==> config.mk <==
export PLATFORM = asap7
export DESIGN_NAME = idli_sqi_mem_m
export DESIGN_NICKNAME = d
export VERILOG_FILES = /design/src/rtl/idli_pkg.sv /design/src/rtl/idli_sqi_mem_ram_m.sv /design/src/rtl/idli_sqi_mem_m.sv
export SDC_FILE = /design/constraint.sdc
export NUM_CORES = 2
export LEC_CHECK = 0
export BUFFER_PORTS_ARGS = -buffer_cell BUFx2_ASAP7_75t_R
export CORE_ASPECT_RATIO = 1.1
export CORE_MARGIN = 0.75
export CORE_UTILIZATION = 35
export CORNER = BC
export CTS_CLUSTER_DIAMETER = 30
export CTS_CLUSTER_SIZE = 28
export DETAILED_ROUTE_END_ITERATION = 10
export GPL_TIMING_DRIVEN = 0
export PLACE_DENSITY_LB_ADDON = 0.15
export SYNTH_ARGS = -nofsm -noshare
export SYNTH_HDL_FRONTEND = slang
export SYNTH_SLANG_ARGS = --single-unit
==> constraint.sdc <==
# times in ps, capacitances in fF
create_clock -name i_mem_gck -period 540 [get_ports i_mem_gck]
set_input_delay 27 -clock i_mem_gck [delete_from_list [all_inputs] [get_ports i_mem_gck]]
set_output_delay 27 -clock i_mem_gck [all_outputs]
set_load 2 [all_outputs]
==> src/rtl/idli_pkg.sv <==
// Shared constants and types for the SQI serial-SRAM responder.
// Optional feature macro: IDLI_SQI_MEM_MODE_REG_EN (adds WRMR/RDMR mode register).
package idli_pkg;

  localparam logic [7:0] SQI_OP_WRMR  = 8'h01;
  localparam logic [7:0] SQI_OP_WRITE = 8'h02;
  localparam logic [7:0] SQI_OP_READ  = 8'h03;
  localparam logic [7:0] SQI_OP_RDMR  = 8'h05;

  // Page-mode wrap size in bytes.
  localparam int unsigned SQI_PAGE_BYTES = 32;

  // Mode register value after reset: sequential.
  localparam logic [7:0] SQI_MODE_RESET = 8'h40;

  typedef enum logic [2:0] {
    SQI_IDLE,
    SQI_CMD,
    SQI_ADDR,
    SQI_DUMMY,
    SQI_RDATA,
    SQI_WDATA,
    SQI_IGNORE
  } sqi_mem_state_t;

  // Encoded as mode register bits [7:6].
  typedef enum logic [1:0] {
    SQI_MODE_BYTE     = 2'b00,
    SQI_MODE_SEQ      = 2'b01,
    SQI_MODE_PAGE     = 2'b10,
    SQI_MODE_SEQ_ALT  = 2'b11
  } sqi_mem_mode_t;

endpackage

==> src/rtl/idli_sqi_mem_ram_m.sv <==
// DEPTH x 8 storage: one synchronous write port, one asynchronous read port.
module idli_sqi_mem_ram_m #(
  parameter int unsigned DEPTH = 256,
  parameter int unsigned AW    = (DEPTH > 1) ? $clog2(DEPTH) : 1
) (
  input  logic          i_clk,
  input  logic          i_we,
  input  logic [AW-1:0] i_waddr,
  input  logic [7:0]    i_wdata,
  input  logic [AW-1:0] i_raddr,
  output logic [7:0]    o_rdata
);

  logic [7:0] mem_q [DEPTH];

  // Write port: byte lands on the clock edge where i_we is high.
  // NOTE: the array has no reset branch; clearing it would turn the RAM into flops.
  always_ff @(posedge i_clk) begin
    if (i_we) begin
      mem_q[i_waddr] <= i_wdata;
    end
  end

  assign o_rdata = mem_q[i_raddr];

endmodule

==> src/rtl/idli_sqi_mem_m.sv <==
// SQI serial-SRAM responder: decodes opcode/address/dummy nibbles sampled on
// initiator SCK edges and serves byte writes and streamed reads over 4-bit SIO.
// Optional feature macro: IDLI_SQI_MEM_MODE_REG_EN (WRMR/RDMR mode register with
// byte/page/sequential addressing). Without it the device is always sequential.
module idli_sqi_mem_m
  import idli_pkg::*;
#(
  parameter int unsigned DEPTH = 256
) (
  input  logic       i_mem_gck,
  input  logic       i_mem_rst,
  input  logic       i_mem_sck,
  input  logic       i_mem_cs,
  input  logic [3:0] i_mem_sio,
  output logic [3:0] o_mem_sio,
  output logic       o_mem_sio_oe
);

  localparam int unsigned AW = (DEPTH > 1) ? $clog2(DEPTH) : 1;
  localparam logic [AW-1:0] PAGE_MASK =
    (DEPTH > SQI_PAGE_BYTES) ? AW'(SQI_PAGE_BYTES - 1) : '1;

  sqi_mem_state_t state_q, state_d;
  logic [1:0]     cnt_q, cnt_d;
  logic [11:0]    sr_q, sr_d;
  logic [7:0]     op_q, op_d;
  logic [AW-1:0]  addr_q, addr_d;
  logic           nib_q, nib_d;
  logic [3:0]     wbuf_q, wbuf_d;
  logic [3:0]     sio_q, sio_d;
  logic           oe_q, oe_d;
  logic           sck_q;

  logic           sck_rise, sck_fall;
  logic [7:0]     op_full;
  logic [15:0]    addr_full;
  logic [7:0]     wr_byte, rd_byte, ram_rdata;
  logic           ram_we;
  logic           is_rdmr, is_wrmr;
  logic           unused_addr;

  assign sck_rise    = i_mem_sck & ~sck_q;
  assign sck_fall    = ~i_mem_sck & sck_q;
  assign op_full     = {sr_q[3:0], i_mem_sio};
  assign addr_full   = {sr_q, i_mem_sio};
  assign wr_byte     = {wbuf_q, i_mem_sio};
  // Bits above the storage size are accepted on the wire and dropped.
  assign unused_addr = ^addr_full;

`ifdef IDLI_SQI_MEM_MODE_REG_EN
  logic [7:0]    mode_q, mode_d;
  sqi_mem_mode_t cur_mode;
  assign cur_mode = sqi_mem_mode_t'(mode_q[7:6]);
  assign is_rdmr  = (op_q == SQI_OP_RDMR);
  assign is_wrmr  = (op_q == SQI_OP_WRMR);
  assign rd_byte  = is_rdmr ? mode_q : ram_rdata;
`else
  localparam sqi_mem_mode_t cur_mode = SQI_MODE_SEQ;
  assign is_rdmr = 1'b0;
  assign is_wrmr = 1'b0;
  assign rd_byte = ram_rdata;
`endif

  // Address after one byte, honouring byte (hold), page (32-byte wrap) or sequential mode.
  function automatic logic [AW-1:0] next_addr(input logic [AW-1:0] a, input sqi_mem_mode_t m);
    logic [AW-1:0] inc;
    inc = a + AW'(1);
    case (m)
      SQI_MODE_BYTE: return a;
      SQI_MODE_PAGE: return (a & ~PAGE_MASK) | (inc & PAGE_MASK);
      default:       return inc;
    endcase
  endfunction

  idli_sqi_mem_ram_m #(.DEPTH(DEPTH), .AW(AW)) u_ram (
    .i_clk   (i_mem_gck),
    .i_we    (ram_we),
    .i_waddr (addr_q),
    .i_wdata (wr_byte),
    .i_raddr (addr_q),
    .o_rdata (ram_rdata)
  );

  // State, datapath and output registers; storage itself is never reset.
  // NOTE: sequential state uses <= so every register sees pre-edge values of the others.
  always_ff @(posedge i_mem_gck or posedge i_mem_rst) begin
    if (i_mem_rst) begin
      state_q <= SQI_IDLE;
      cnt_q   <= '0;
      sr_q    <= '0;
      op_q    <= '0;
      addr_q  <= '0;
      nib_q   <= 1'b0;
      wbuf_q  <= '0;
      sio_q   <= '0;
      oe_q    <= 1'b0;
      sck_q   <= 1'b0;
`ifdef IDLI_SQI_MEM_MODE_REG_EN
      mode_q  <= SQI_MODE_RESET;
`endif
    end else begin
      state_q <= state_d;
      cnt_q   <= cnt_d;
      sr_q    <= sr_d;
      op_q    <= op_d;
      addr_q  <= addr_d;
      nib_q   <= nib_d;
      wbuf_q  <= wbuf_d;
      sio_q   <= sio_d;
      oe_q    <= oe_d;
      sck_q   <= i_mem_sck;
`ifdef IDLI_SQI_MEM_MODE_REG_EN
      mode_q  <= mode_d;
`endif
    end
  end

  // Next-state and datapath decode, driven by detected SCK edges while CS is low.
  // NOTE: every output is given its hold value first so no path can infer a latch.
  always_comb begin
    state_d = state_q;
    cnt_d   = cnt_q;
    sr_d    = sr_q;
    op_d    = op_q;
    addr_d  = addr_q;
    nib_d   = nib_q;
    wbuf_d  = wbuf_q;
    sio_d   = sio_q;
    oe_d    = oe_q;
    ram_we  = 1'b0;
`ifdef IDLI_SQI_MEM_MODE_REG_EN
    mode_d  = mode_q;
`endif
    if (i_mem_cs) begin
      // Deselect: drop any half-byte of write data and release the bus.
      state_d = SQI_IDLE;
      cnt_d   = '0;
      nib_d   = 1'b0;
      oe_d    = 1'b0;
    end else begin
      case (state_q)
        // IDLE behaves as CMD so a rise coincident with CS falling is the first nibble.
        SQI_IDLE, SQI_CMD: begin
          state_d = SQI_CMD;
          if (sck_rise) begin
            sr_d = {sr_q[7:0], i_mem_sio};
            if (cnt_q == 2'd0) begin
              cnt_d = 2'd1;
            end else begin
              op_d  = op_full;
              cnt_d = '0;
              nib_d = 1'b0;
              case (op_full)
                SQI_OP_READ, SQI_OP_WRITE: state_d = SQI_ADDR;
`ifdef IDLI_SQI_MEM_MODE_REG_EN
                SQI_OP_WRMR:               state_d = SQI_WDATA;
                SQI_OP_RDMR:               state_d = SQI_RDATA;
`endif
                default:                   state_d = SQI_IGNORE;
              endcase
            end
          end
        end
        SQI_ADDR: begin
          if (sck_rise) begin
            sr_d  = {sr_q[7:0], i_mem_sio};
            cnt_d = cnt_q + 2'd1;
            if (cnt_q == 2'd3) begin
              addr_d  = addr_full[AW-1:0];
              state_d = (op_q == SQI_OP_READ) ? SQI_DUMMY : SQI_WDATA;
            end
          end
        end
        SQI_DUMMY: begin
          if (sck_rise) begin
            cnt_d = cnt_q + 2'd1;
            if (cnt_q == 2'd1) begin
              cnt_d   = '0;
              state_d = SQI_RDATA;
            end
          end
        end
        SQI_RDATA: begin
          if (sck_fall) begin
            oe_d  = 1'b1;
            sio_d = nib_q ? rd_byte[3:0] : rd_byte[7:4];
            nib_d = ~nib_q;
            if (nib_q && !is_rdmr) begin
              addr_d = next_addr(addr_q, cur_mode);
            end
          end
        end
        SQI_WDATA: begin
          if (sck_rise) begin
            if (!nib_q) begin
              wbuf_d = i_mem_sio;
              nib_d  = 1'b1;
            end else if (is_wrmr) begin
              nib_d   = 1'b0;
              state_d = SQI_IGNORE;
`ifdef IDLI_SQI_MEM_MODE_REG_EN
              mode_d  = wr_byte;
`endif
            end else begin
              nib_d  = 1'b0;
              ram_we = 1'b1;
              addr_d = next_addr(addr_q, cur_mode);
              if (cur_mode == SQI_MODE_BYTE) begin
                state_d = SQI_IGNORE;
              end
            end
          end
        end
        SQI_IGNORE: begin
          state_d = SQI_IGNORE;
        end
        default: begin
          state_d = SQI_IDLE;
        end
      endcase
    end
  end

  assign o_mem_sio    = sio_q;
  assign o_mem_sio_oe = oe_q;

endmodule

==> asap7_excerpts/config.mk <==
# Excerpt of asap7/config.mk
# A value set with ?= is a default, which the design's own settings replace.
export DONT_USE_CELLS          = *x1p*_ASAP7* *xp*_ASAP7*
export DONT_USE_CELLS          += SDF* ICG*
export IO_PLACER_H             ?= M4
export IO_PLACER_V             ?= M5
export PLACE_DENSITY ?= 0.60
export MIN_ROUTING_LAYER       ?= M2
export MIN_CLK_ROUTING_LAYER   ?= M4
export MAX_ROUTING_LAYER       ?= M7
==> asap7_excerpts/tech.lef <==
# Excerpt of asap7/lef/asap7_tech_1x_201209.lef
LAYER M1
  TYPE ROUTING ;
  DIRECTION VERTICAL ;
  PITCH 0.036 ;
  WIDTH 0.018 ;
END M1
LAYER M2
  TYPE ROUTING ;
  DIRECTION HORIZONTAL ;
  WIDTH 0.018 ;
  PITCH 0.045 0.036 ;
END M2
LAYER M3
  TYPE ROUTING ;
  DIRECTION VERTICAL ;
  PITCH 0.036 ;
  WIDTH 0.018 ;
END M3
LAYER M4
  TYPE ROUTING ;
  DIRECTION HORIZONTAL ;
  PITCH 0.048 ;
  WIDTH 0.024 ;
END M4
LAYER M5
  TYPE ROUTING ;
  DIRECTION VERTICAL ;
  PITCH 0.048 ;
  WIDTH 0.024 ;
END M5
LAYER M6
  TYPE ROUTING ;
  DIRECTION HORIZONTAL ;
  PITCH 0.064 ;
  WIDTH 0.032 ;
END M6
LAYER M7
  TYPE ROUTING ;
  DIRECTION VERTICAL ;
  PITCH 0.064 ;
  WIDTH 0.032 ;
  TYPE ROUTING ;
  DIRECTION VERTICAL ;
END M7
# Excerpt of asap7/lef/asap7sc7p5t_28_R_1x_220121a.lef
SITE asap7sc7p5t
  CLASS CORE ;
  SIZE 0.054 BY 0.270 ;
END asap7sc7p5t
==> asap7_excerpts/setRC.tcl <==
# Excerpt of asap7/setRC.tcl
# Resistance in kohm and capacitance in fF, per um of wire. Final timing uses extracted values instead.
set_layer_rc -layer M2 -resistance 4.62311E-02 -capacitance 1.84542E-01
set_layer_rc -layer M3 -resistance 3.63251E-02 -capacitance 1.53955E-01
set_layer_rc -layer M4 -resistance 2.03083E-02 -capacitance 1.89434E-01
set_layer_rc -layer M5 -resistance 1.93005E-02 -capacitance 1.71593E-01
set_layer_rc -layer M6 -resistance 1.18619E-02 -capacitance 1.76146E-01
set_layer_rc -layer M7 -resistance 1.25311E-02 -capacitance 1.47030E-01
set_wire_rc -signal -resistance 3.23151E-02 -capacitance 1.73323E-01
set_wire_rc -clock -resistance 5.13971E-02 -capacitance 1.44549E-01
==> asap7_excerpts/cells.lib <==
/* Excerpt of the cell library that the flow read, with its values unchanged. It holds, for a
   selection of cell families, the type with the most total area after synthesis. Some cells of the
   worst setup path after layout are included. Some of that path's arcs have their delay table, with
   only the index points near the path's slews and loads. Of an arc's conditions, only those that
   set its delay on the path are kept. The other tables are samples, cut to their first index
   points. Units and nominal conditions, the same in each file, are given once. Other cells,
   attributes and tables are omitted. */
/* asap7/lib/NLDM/asap7sc7p5t_AO_RVT_FF_nldm_211120.lib.gz */
library (asap7sc7p5t_AO_RVT_FF_nldm_211120) {
  delay_model : table_lookup;
  capacitive_load_unit (1,ff);
  leakage_power_unit : "1pW";
  time_unit : "1ps";
  voltage_unit : "1V";
  nom_temperature : 0;
  nom_voltage : 0.77;
  operating_conditions (PVT_0P77V_0C) {
    process : 1;
    temperature : 0;
    voltage : 0.77;
  }
  cell (AO21x1_ASAP7_75t_R) {
    area : 0.08748;
    leakage_power () {
      value : 82.0151;
    }
    pin (Y) {
      direction : output;
      function : "(A1 * A2) + (B)";
      max_capacitance : 46.08;
    }
    pin (A1) {
      direction : input;
      capacitance : 0.620008;
    }
    pin (A2) {
      direction : input;
      capacitance : 0.634173;
    }
    pin (B) {
      direction : input;
      capacitance : 0.634463;
    }
  }
}
/* asap7/lib/NLDM/asap7sc7p5t_INVBUF_RVT_FF_nldm_220122.lib.gz */
library (asap7sc7p5t_INVBUF_RVT_FF_nldm_211120) {
  lu_table_template (delay_template_7x7_x1) {
    variable_1 : input_net_transition;
    variable_2 : total_output_net_capacitance;
  }
  cell (BUFx3_ASAP7_75t_R) {
    area : 0.08748;
    pin (Y) {
      direction : output;
      function : "A";
      max_capacitance : 92.16;
      timing () {
        related_pin : "A";
        timing_sense : positive_unate;
        timing_type : combinational;
        cell_fall (delay_template_7x7_x1) {
          index_1 ("20, 40, 80, 160");
          index_2 ("5.76, 11.52, 23.04, 46.08");
          values ( \
            "21.196, 26.0084, 35.091, 52.977", \
            "26.0286, 30.9357, 40.0614, 57.9568", \
            "32.795, 37.8172, 47.0131, 64.9496", \
            "42.1467, 47.4446, 56.6964, 74.5096" \
          );
        }
      }
    }
    pin (A) {
      direction : input;
      capacitance : 0.693513;
    }
  }
}
/* asap7/lib/NLDM/asap7sc7p5t_OA_RVT_FF_nldm_211120.lib.gz */
library (asap7sc7p5t_OA_RVT_FF_nldm_211120) {
  lu_table_template (delay_template_7x7_x1) {
    variable_1 : input_net_transition;
    variable_2 : total_output_net_capacitance;
  }
  power_lut_template (power_template_7x7_x1) {
    variable_1 : input_transition_time;
    variable_2 : total_output_net_capacitance;
  }
  cell (OA21x2_ASAP7_75t_R) {
    area : 0.10206;
    leakage_power () {
      value : 118.393;
    }
    pin (Y) {
      direction : output;
      function : "(A1 * B) + (A2 * B)";
      max_capacitance : 92.16;
      timing () {
        related_pin : "B";
        timing_sense : positive_unate;
        timing_type : combinational;
        when : "(A1 * !A2)";
        cell_rise (delay_template_7x7_x1) {
          index_1 ("10, 20");
          index_2 ("1.44, 2.88");
          values ( \
            "17.1387, 19.688", \
            "18.9316, 21.4773" \
          );
        }
      }
      internal_power () {
        related_pin : "B";
        when : "(!A1 * A2)";
        rise_power (power_template_7x7_x1) {
          index_1 ("5, 10, 20");
          index_2 ("1.44, 2.88, 5.76");
          values ( \
            "0.2211, 0.231332, 0.242734", \
            "0.215092, 0.224645, 0.236653", \
            "0.210249, 0.217085, 0.221296" \
          );
        }
      }
    }
    pin (A1) {
      direction : input;
      capacitance : 0.618357;
    }
    pin (A2) {
      direction : input;
      capacitance : 0.64849;
    }
    pin (B) {
      direction : input;
      capacitance : 0.636321;
    }
  }
}
/* asap7/lib/NLDM/asap7sc7p5t_SIMPLE_RVT_FF_nldm_211120.lib.gz */
library (asap7sc7p5t_SIMPLE_RVT_FF_nldm_250407) {
  lu_table_template (delay_template_7x7) {
    variable_1 : input_net_transition;
    variable_2 : total_output_net_capacitance;
  }
  cell (AND3x1_ASAP7_75t_R) {
    area : 0.08748;
    pin (Y) {
      direction : output;
      function : "(A * B * C)";
      max_capacitance : 46.08;
      timing () {
        related_pin : "A";
        timing_sense : positive_unate;
        timing_type : combinational;
        cell_rise (delay_template_7x7) {
          index_1 ("80, 160");
          index_2 ("0.72, 1.44, 2.88");
          values ( \
            "28.0943, 30.7526, 35.2763", \
            "34.8629, 37.6854, 42.2992" \
          );
        }
      }
    }
    pin (A) {
      direction : input;
      capacitance : 0.653322;
    }
    pin (B) {
      direction : input;
      capacitance : 0.612447;
    }
    pin (C) {
      direction : input;
      capacitance : 0.645417;
    }
  }
  cell (NAND2x1_ASAP7_75t_R) {
    area : 0.08748;
    cell_leakage_power : 73.0228;
    leakage_power () {
      value : 73.0228;
    }
    pin (Y) {
      direction : output;
      function : "(!A) + (!B)";
      max_capacitance : 46.08;
      timing () {
        related_pin : "A";
        timing_sense : negative_unate;
        timing_type : combinational;
        cell_fall (delay_template_7x7) {
          index_1 ("40, 80, 160");
          index_2 ("5.76, 11.52");
          values ( \
            "22.4075, 34.6387", \
            "27.2252, 41.2865", \
            "33.1222, 50.7565" \
          );
        }
      }
    }
    pin (A) {
      direction : input;
      capacitance : 1.07898;
    }
    pin (B) {
      direction : input;
      capacitance : 1.08055;
    }
  }
}
/* asap7/lib/NLDM/asap7sc7p5t_SEQ_RVT_FF_nldm_220123.lib */
library (asap7sc7p5t_SEQ_RVT_FF_nldm_220123) {
  power_lut_template (passive_power_template_7x1) {
    variable_1 : input_transition_time;
  }
  cell (DFFHQNx1_ASAP7_75t_R) {
    area : 0.2916;
    leakage_power () {
      value : 150.698;
    }
    pin (QN) {
      direction : output;
      function : "IQN";
      max_capacitance : 46.08;
    }
    pin (CLK) {
      direction : input;
      capacitance : 0.52201;
      internal_power () {
        when : "(!D * !QN)";
        fall_power (passive_power_template_7x1) {
          index_1 ("5, 10");
          values ( \
            "0.729938, 0.724046" \
          );
        }
      }
    }
    pin (D) {
      direction : input;
      capacitance : 0.62135;
    }
    ff (IQN,IQNN) {
      clocked_on : "CLK";
      next_state : "!D";
    }
  }
}
# Yosys cells after proc, flatten, opt, wreduce, memory -nomap -nowiden

Memory sizes are Yosys's and may differ from the RTL's.
Index checks and enable logic that the tools add are counted.

Add/sub/neg operators: 2
Equal/unequal tests: 24
Multiplexer cells: 40
Bitwise logic cells: 7
Reductions and logical operators: 20

Operators with widths:

| kind                | count |
|---|---|
| $mux 8              | 5 |
| $mux 3              | 9 |
| $eq 8x2->1 const B  | 3 |
| $ne 3x3->1 const B  | 8 |
| $pmux 8 s3          | 1 |
| $mux 1              | 16 |
| $pmux 3 s5          | 1 |
| $reduce_and 4->1    | 3 |
| $mux 2              | 5 |
| $reduce_and 5->1    | 2 |
| $eq 3x3->1 const B  | 3 |
| $add 8x1->8 const B | 1 |
| $ne 2x2->1 const B  | 4 |
| $reduce_bool 4->1   | 2 |
| $eq 3x2->1 const B  | 2 |
| $pmux 2 s3          | 1 |
| $reduce_and 3->1    | 2 |
| $reduce_and 6->1    | 1 |
| $reduce_or 2->1     | 3 |
| $not 1->1           | 5 |
| $mux 4              | 1 |
| $reduce_bool 2->1   | 2 |
| $eq 3x1->1 const B  | 1 |
| $logic_not 3->1     | 1 |
| other kinds (10)    | 11 |

Bits in registers: 36
RAM bits: 2048
Output and inout bits: 5
Logic and storage cells: 104
Memories: 1

Memory list:

| memory      | depth | width | rd ports | clocked after memory_dff | write ports | line                     | text |
|---|---|---|---|---|---|---|---|
| u_ram.mem_q | 256   | 8     | 1        | 0                        | 1           | idli_sqi_mem_ram_m.sv:14 | `logic [7:0] mem_q [DEPTH];` |

# Longest topological paths before layout

Depth after elaboration: 7
Mapped depth: 12
Gate-level depth less buffers: 8

# Cells and area by module

From an unflattened synthesis, not the netlist that was laid out.

Cells, all modules: 11267
Area, all modules: 1419.348 um^2

Modules (own cells, without submodules):

| module             | times used | cells each | area each (um^2) | sequential area each (um^2) |
|---|---|---|---|---|
| idli_sqi_mem_ram_m | 1          | 11035      | 1387.783         | 597.197 |
| idli_sqi_mem_m     | 1          | 232        | 31.566           | 13.647 |

# Worst setup path before layout

Ideal clock, no wire load.

Kind: reg2reg
Start: register state_q[2]
End: memory u_ram.mem_q[128][5]
Data arrival time: 266.9 ps
Data required time: 524.9 ps
Setup slack: 258.0 ps
Stages on the path, launching flop included: 12
Buffers on the path: 3
Clock period less this slack: 282.0 ps
Path through: DFFASRHQNx1 > INVx3 > NAND2x2 > OR5x1 > BUFx4f > NOR2x1 > AND3x2 > BUFx6f > NAND2x1 > BUFx3 > NAND2x1 > OA21x2

Word-level cells in the longest chain between the ends: 5

Ends and longest elaborated chain:

| what                         | line                     | text |
|---|---|---|
| start, declared              | idli_sqi_mem_m.sv:23     | `sqi_mem_state_t state_q, state_d;` |
| start signal, assigned       | idli_sqi_mem_m.sv:102    | `state_q <= state_d;` |
| $eq 3x3->1                   | idli_sqi_mem_m.sv:141    | `case (state_q)` |
| $mux 1                       | idli_sqi_mem_m.sv:141    |  |
| $mux 1                       | idli_sqi_mem_m.sv:134    | `if (i_mem_cs) begin` |
| $mux 1                       | idli_sqi_mem_ram_m.sv:19 | `if (i_we) begin` |
| $mux 1 (not written as such) | idli_sqi_mem_ram_m.sv:20 | `mem_q[i_waddr] <= i_wdata;` |
| end, declared                | idli_sqi_mem_ram_m.sv:14 |  |

No other way between the ends.

# Worst setup path after layout

Start: register addr_q[0]
End: memory u_ram.mem_q[184][6]

RTL lines:

| what                   | line                  | text |
|---|---|---|
| start, declared        | idli_sqi_mem_m.sv:27  | `logic [AW-1:0] addr_q, addr_d;` |
| start signal, assigned | idli_sqi_mem_m.sv:106 | `addr_q <= addr_d;` |

No word-level cell before the write port.

# Cells and area after synthesis, for the excerpt's cell types

Instances and area:

| cell             | count | area (um^2) |
|---|---|---|
| DFFHQNx1         | 2048  | 597.197 |
| OA21x2           | 2101  | 214.428 |
| NAND2x1          | 2325  | 203.391 |
| AO21x1           | 1124  | 98.328 |
| BUFx3            | 182   | 15.921 |
| AND3x1           | 42    | 3.674 |
| other types (33) | 3416  | 303.906 |
| total            | 11238 | 1436.844 |

# Worst setup path after layout, arc by arc

With extracted wires. A load is pins plus wire; the timer also models wire resistance, so a delay can differ from the table's value at that load.

Kind: reg2reg
Launch clock arrival: 108.1 ps

Arcs:

| cell        | timing arc | edge in and out | input wire delay (ps) | input slew (ps) | fanout | load (fF) | cell delay (ps) |
|---|---|---|---|---|---|---|---|
| DFFASRHQNx1 | CLK -> QN  | rise -> rise    | 0.0                   | 20.6            | 5      | 7.05      | 63.2 |
| BUFx3       | A -> Y     | rise -> rise    | 1.1                   | 53.5            | 10     | 19.56     | 33.5 |
| BUFx2       | A -> Y     | rise -> rise    | 10.0                  | 55.5            | 10     | 22.41     | 49.5 |
| BUFx2       | A -> Y     | rise -> rise    | 5.4                   | 76.1            | 10     | 21.54     | 46.4 |
| AND3x1      | A -> Y     | rise -> rise    | 15.3                  | 87.0            | 1      | 0.86      | 29.2 |
| BUFx3       | A -> Y     | rise -> rise    | 0.1                   | 11.2            | 7      | 23.79     | 28.4 |
| BUFx3       | A -> Y     | rise -> rise    | 3.8                   | 57.1            | 10     | 35.74     | 44.3 |
| NAND2x1     | A -> Y     | rise -> fall    | 18.6                  | 99.4            | 7      | 10.00     | 39.0 |
| BUFx3       | A -> Y     | fall -> fall    | 1.3                   | 62.5            | 10     | 11.99     | 32.6 |
| NAND2x1     | B -> Y     | fall -> rise    | 6.6                   | 33.2            | 1      | 0.92      | 13.1 |
| OA21x2      | B -> Y     | rise -> rise    | 0.1                   | 14.4            | 1      | 0.71      | 16.6 |

Data arrival time: 566.3 ps
Data required time: 632.7 ps
Setup slack: 66.5 ps

==> qor.yml <==
status: "complete, no violations"
slew_viol_final: 0
drt-pass1-iter-count: 6
worst-path-max-fanout: 10
numCtsBuffers: 88
final_cell_mix: "2325 x NAND2x1, 2101 x OA21x2, 2048 x DFFHQNx1"
fin_skew_ps: 13.3
synth_area_um2: 1440
synth.avg_cell_area_um2: 0.128
seq_area_um2: 611
critical_path.endpoint_type: "flop"
ys.flop_type: "DFFHQNx1"
antenna_cells: 0
grt_max_degree: 30
worst_pin_slew_ps: 165
finalCritPeriodShare_pct: 87.7
gr-usage-m2_pct: 38.0
wl_per_cell_um: 5.96
clk_pin_slew_worst_paths_ps: 21
ys_types: 39
gp_congestion: 0.695
multi_input_area_um2: 696
crit_slowest_cell: "DFFASRHQNx1"
insertion_delay_ps: 108
route.detailed.drc: 0
layout_commonest_cell: "NAND2x1"
critPathLaunchType: "flop"
via_per_inst: 10.2
cts_tree: "done"
setup_viol: 0
drive_above_1_share_pct: 40.2
clock-root-buffer: "BUFx16f"
maxSlewHeadroom_pct: 48.5
p_per_area_nw_per_um2: 12800
core_um2: 4090
rows: 248
hold_class: "primary input to asynchronous set/reset pin"
whs_ps: 25.3
start_util_pct: 35.1
crit_path_cell_trace: "BUFx3 -> BUFx2 -> BUFx2 -> AND3x1 -> BUFx3 -> BUFx3 -> NAND2x1 -> BUFx3 -> NAND2x1 -> OA21x2"
clockBufferDepth: 4
area_growth_pct: 4.58
grt_pass1_vias: 95600
p_total_uw: 19300
crit_buf_inv: 6
wl_m4_um: 12000
dieWidth_um: 62.6
rsz0062_at_grt: "false"
htree_levels: 3
required_ps: 633
cp_common_cell: "BUFx3"
critPathKind: "flop to flop"
die_h_um: 68.7
post-route-util_pct: 36.7
max_freq_mhz: 2110
wl_m3_um: 33300
vdd_drop_max_mv: 6.14
io_pins: 13
critical_path.top_delay_family: "buffers and inverters"
async_flop_share_pct: 1.73
maxCapViolCount: 0
grt_pass1_wl_um: 89300
grt_use_total_pct: 19.3
cts_resized: 0
ant_nets: 0
ys_warn_count: 1
leakage_uw: 1.09
synth_seq_cells: 2084
tns_ps: 0
die-area_um2: 4300
nets: 11400
grtUsagem3_pct: 38.0
yosysSeqAreaShare_pct: 42.5
finalCriticalPeriod_ps: 474
wl_m2_um: 22600
num-fill-cells: 19500
grt_use_m4_pct: 11.5
grt.busiest_layer: "M3"
num_vias: 125000
hold_violations: 0
cp_slowest_stage_delay_ps: 63
portBuffers: 7
cts_sinks: 2084
hpwlAfterDp_um: 51700
wirelength_um: 72600
syn_inst: 11200
worstPathArrival_ps: 566
grt.overflow.total: 0
drt_iter0_drc: 3508
-- power by group --
| group | switching [uW] | total (uW) | internal (uW) |
|---|---|---|---|
| Sequential | 31.8 | 5840 | 5810 |
| Combinational | 6030 | 9220 | 3190 |
| Clock | 2080 | 4240 | 2160 |
| Total | 8140 | 19300 | 11200 |
-- synthesized netlist by cell type, types with 22 or more instances --
master / n / area (um2)
AND3x1: 42 / 3.67
DFFHQNx1: 2048 / 597
NAND2x1: 2325 / 203
DFFASRHQNx1: 36 / 13.6
BUFx2: 809 / 59.0
AO21x1: 1124 / 98.3
OA33x2: 224 / 32.7
BUFx3: 182 / 15.9
AND4x1: 38 / 3.88
OA21x2: 2101 / 214
INVx1: 1035 / 45.3
OA211x2: 982 / 115
BUFx6f: 26 / 3.79
OR2x2: 22 / 1.92
AND2x2: 24 / 2.10
NOR2x1: 24 / 2.10
OR4x1: 37 / 3.78
BUFx4f: 26 / 3.03
-- layout make-up --
cell class	instances	area share [%]
multi-input combinational	7063	46.3
clock buffer	98	2.56
sequential	2084	40.7
buffer	1054	5.63
tie	36	0.105
tap	746	1.45
inverter	1036	3.02
clock inverter	3	0.0340
timing repair buffer	47	0.228
-- what timing repair did --
action	in CTS	in global routing
hold endpoints to repair	264	0
setup buffers	0	0
hold buffers	40	0
endpoints found under the setup margin	0	0
-- cell families after synthesis --
| group | share of synthesized area, % |
|---|---|
| flip-flops | 42.5 |
| AND/OR/NAND/NOR | 15.9 |
| XOR/XNOR | 0.0112 |
| buffers and inverters | 9.04 |
| other | 0.00304 |
| AO/OA/AOI/OAI | 32.5 |
-- final timing paths --
kind	start	to	cells after the start	slack, ps
max in group asynchronous	i_mem_rst	sr_q[1]	10	432
max	addr_q[0]	u_ram.mem_q[184][6]	10	66
min	i_mem_rst	o_mem_sio[1]	9	25
min in group i_mem_gck	i_mem_sio[2]	addr_q[2]	7	29
min reg2reg	u_ram.mem_q[215][6]	u_ram.mem_q[215][6]	2	44
max reg2reg	addr_q[0]	u_ram.mem_q[184][6]	10	66
-- layer usage --
layer	vias up	part of all wire, %
M7	-	0.0096
M6	5	0.15
M5	110	6.3
M4	1927	17
M3	12900	46
M2	71300	31
M1	38400	-
-- worst reg2reg max path: stages (launching register included) --
cell and delay, ps:
DFFASRHQNx1 63, BUFx3 35, BUFx2 59, BUFx2 52
AND3x1 45, BUFx3 29, BUFx3 48, NAND2x1 58
BUFx3 34, NAND2x1 20, OA21x2 17
-- sequential cells by signal, indices dropped and copies added (netlist names) --
| signal | count |
|---|---|
| nib_q | 1 |
| wbuf_q | 4 |
| op_q | 8 |
| addr_q | 8 |
| sr_q | 4 |
| cnt_q | 2 |
| u_ram.mem_q | 2048 |
| o_mem_sio_oe | 1 |
| o_mem_sio | 4 |
| state_q | 3 |
| sck_q | 1 |
-- per-stage QoR --
step           setup WS (ps)  instance area [um2]  cells
6_report                66.5                 1500  12200
5_1_grt                 81.7                 1500  12200
4_1_cts                 94.5                 1500  12200
3_5_place_dp            98.6                 1460  12000
3_3_place_gp            99.1                 1460  12000
2_1_floorplan            258                 1440  11300
Note: power is estimated with default switching activity, not from simulation.
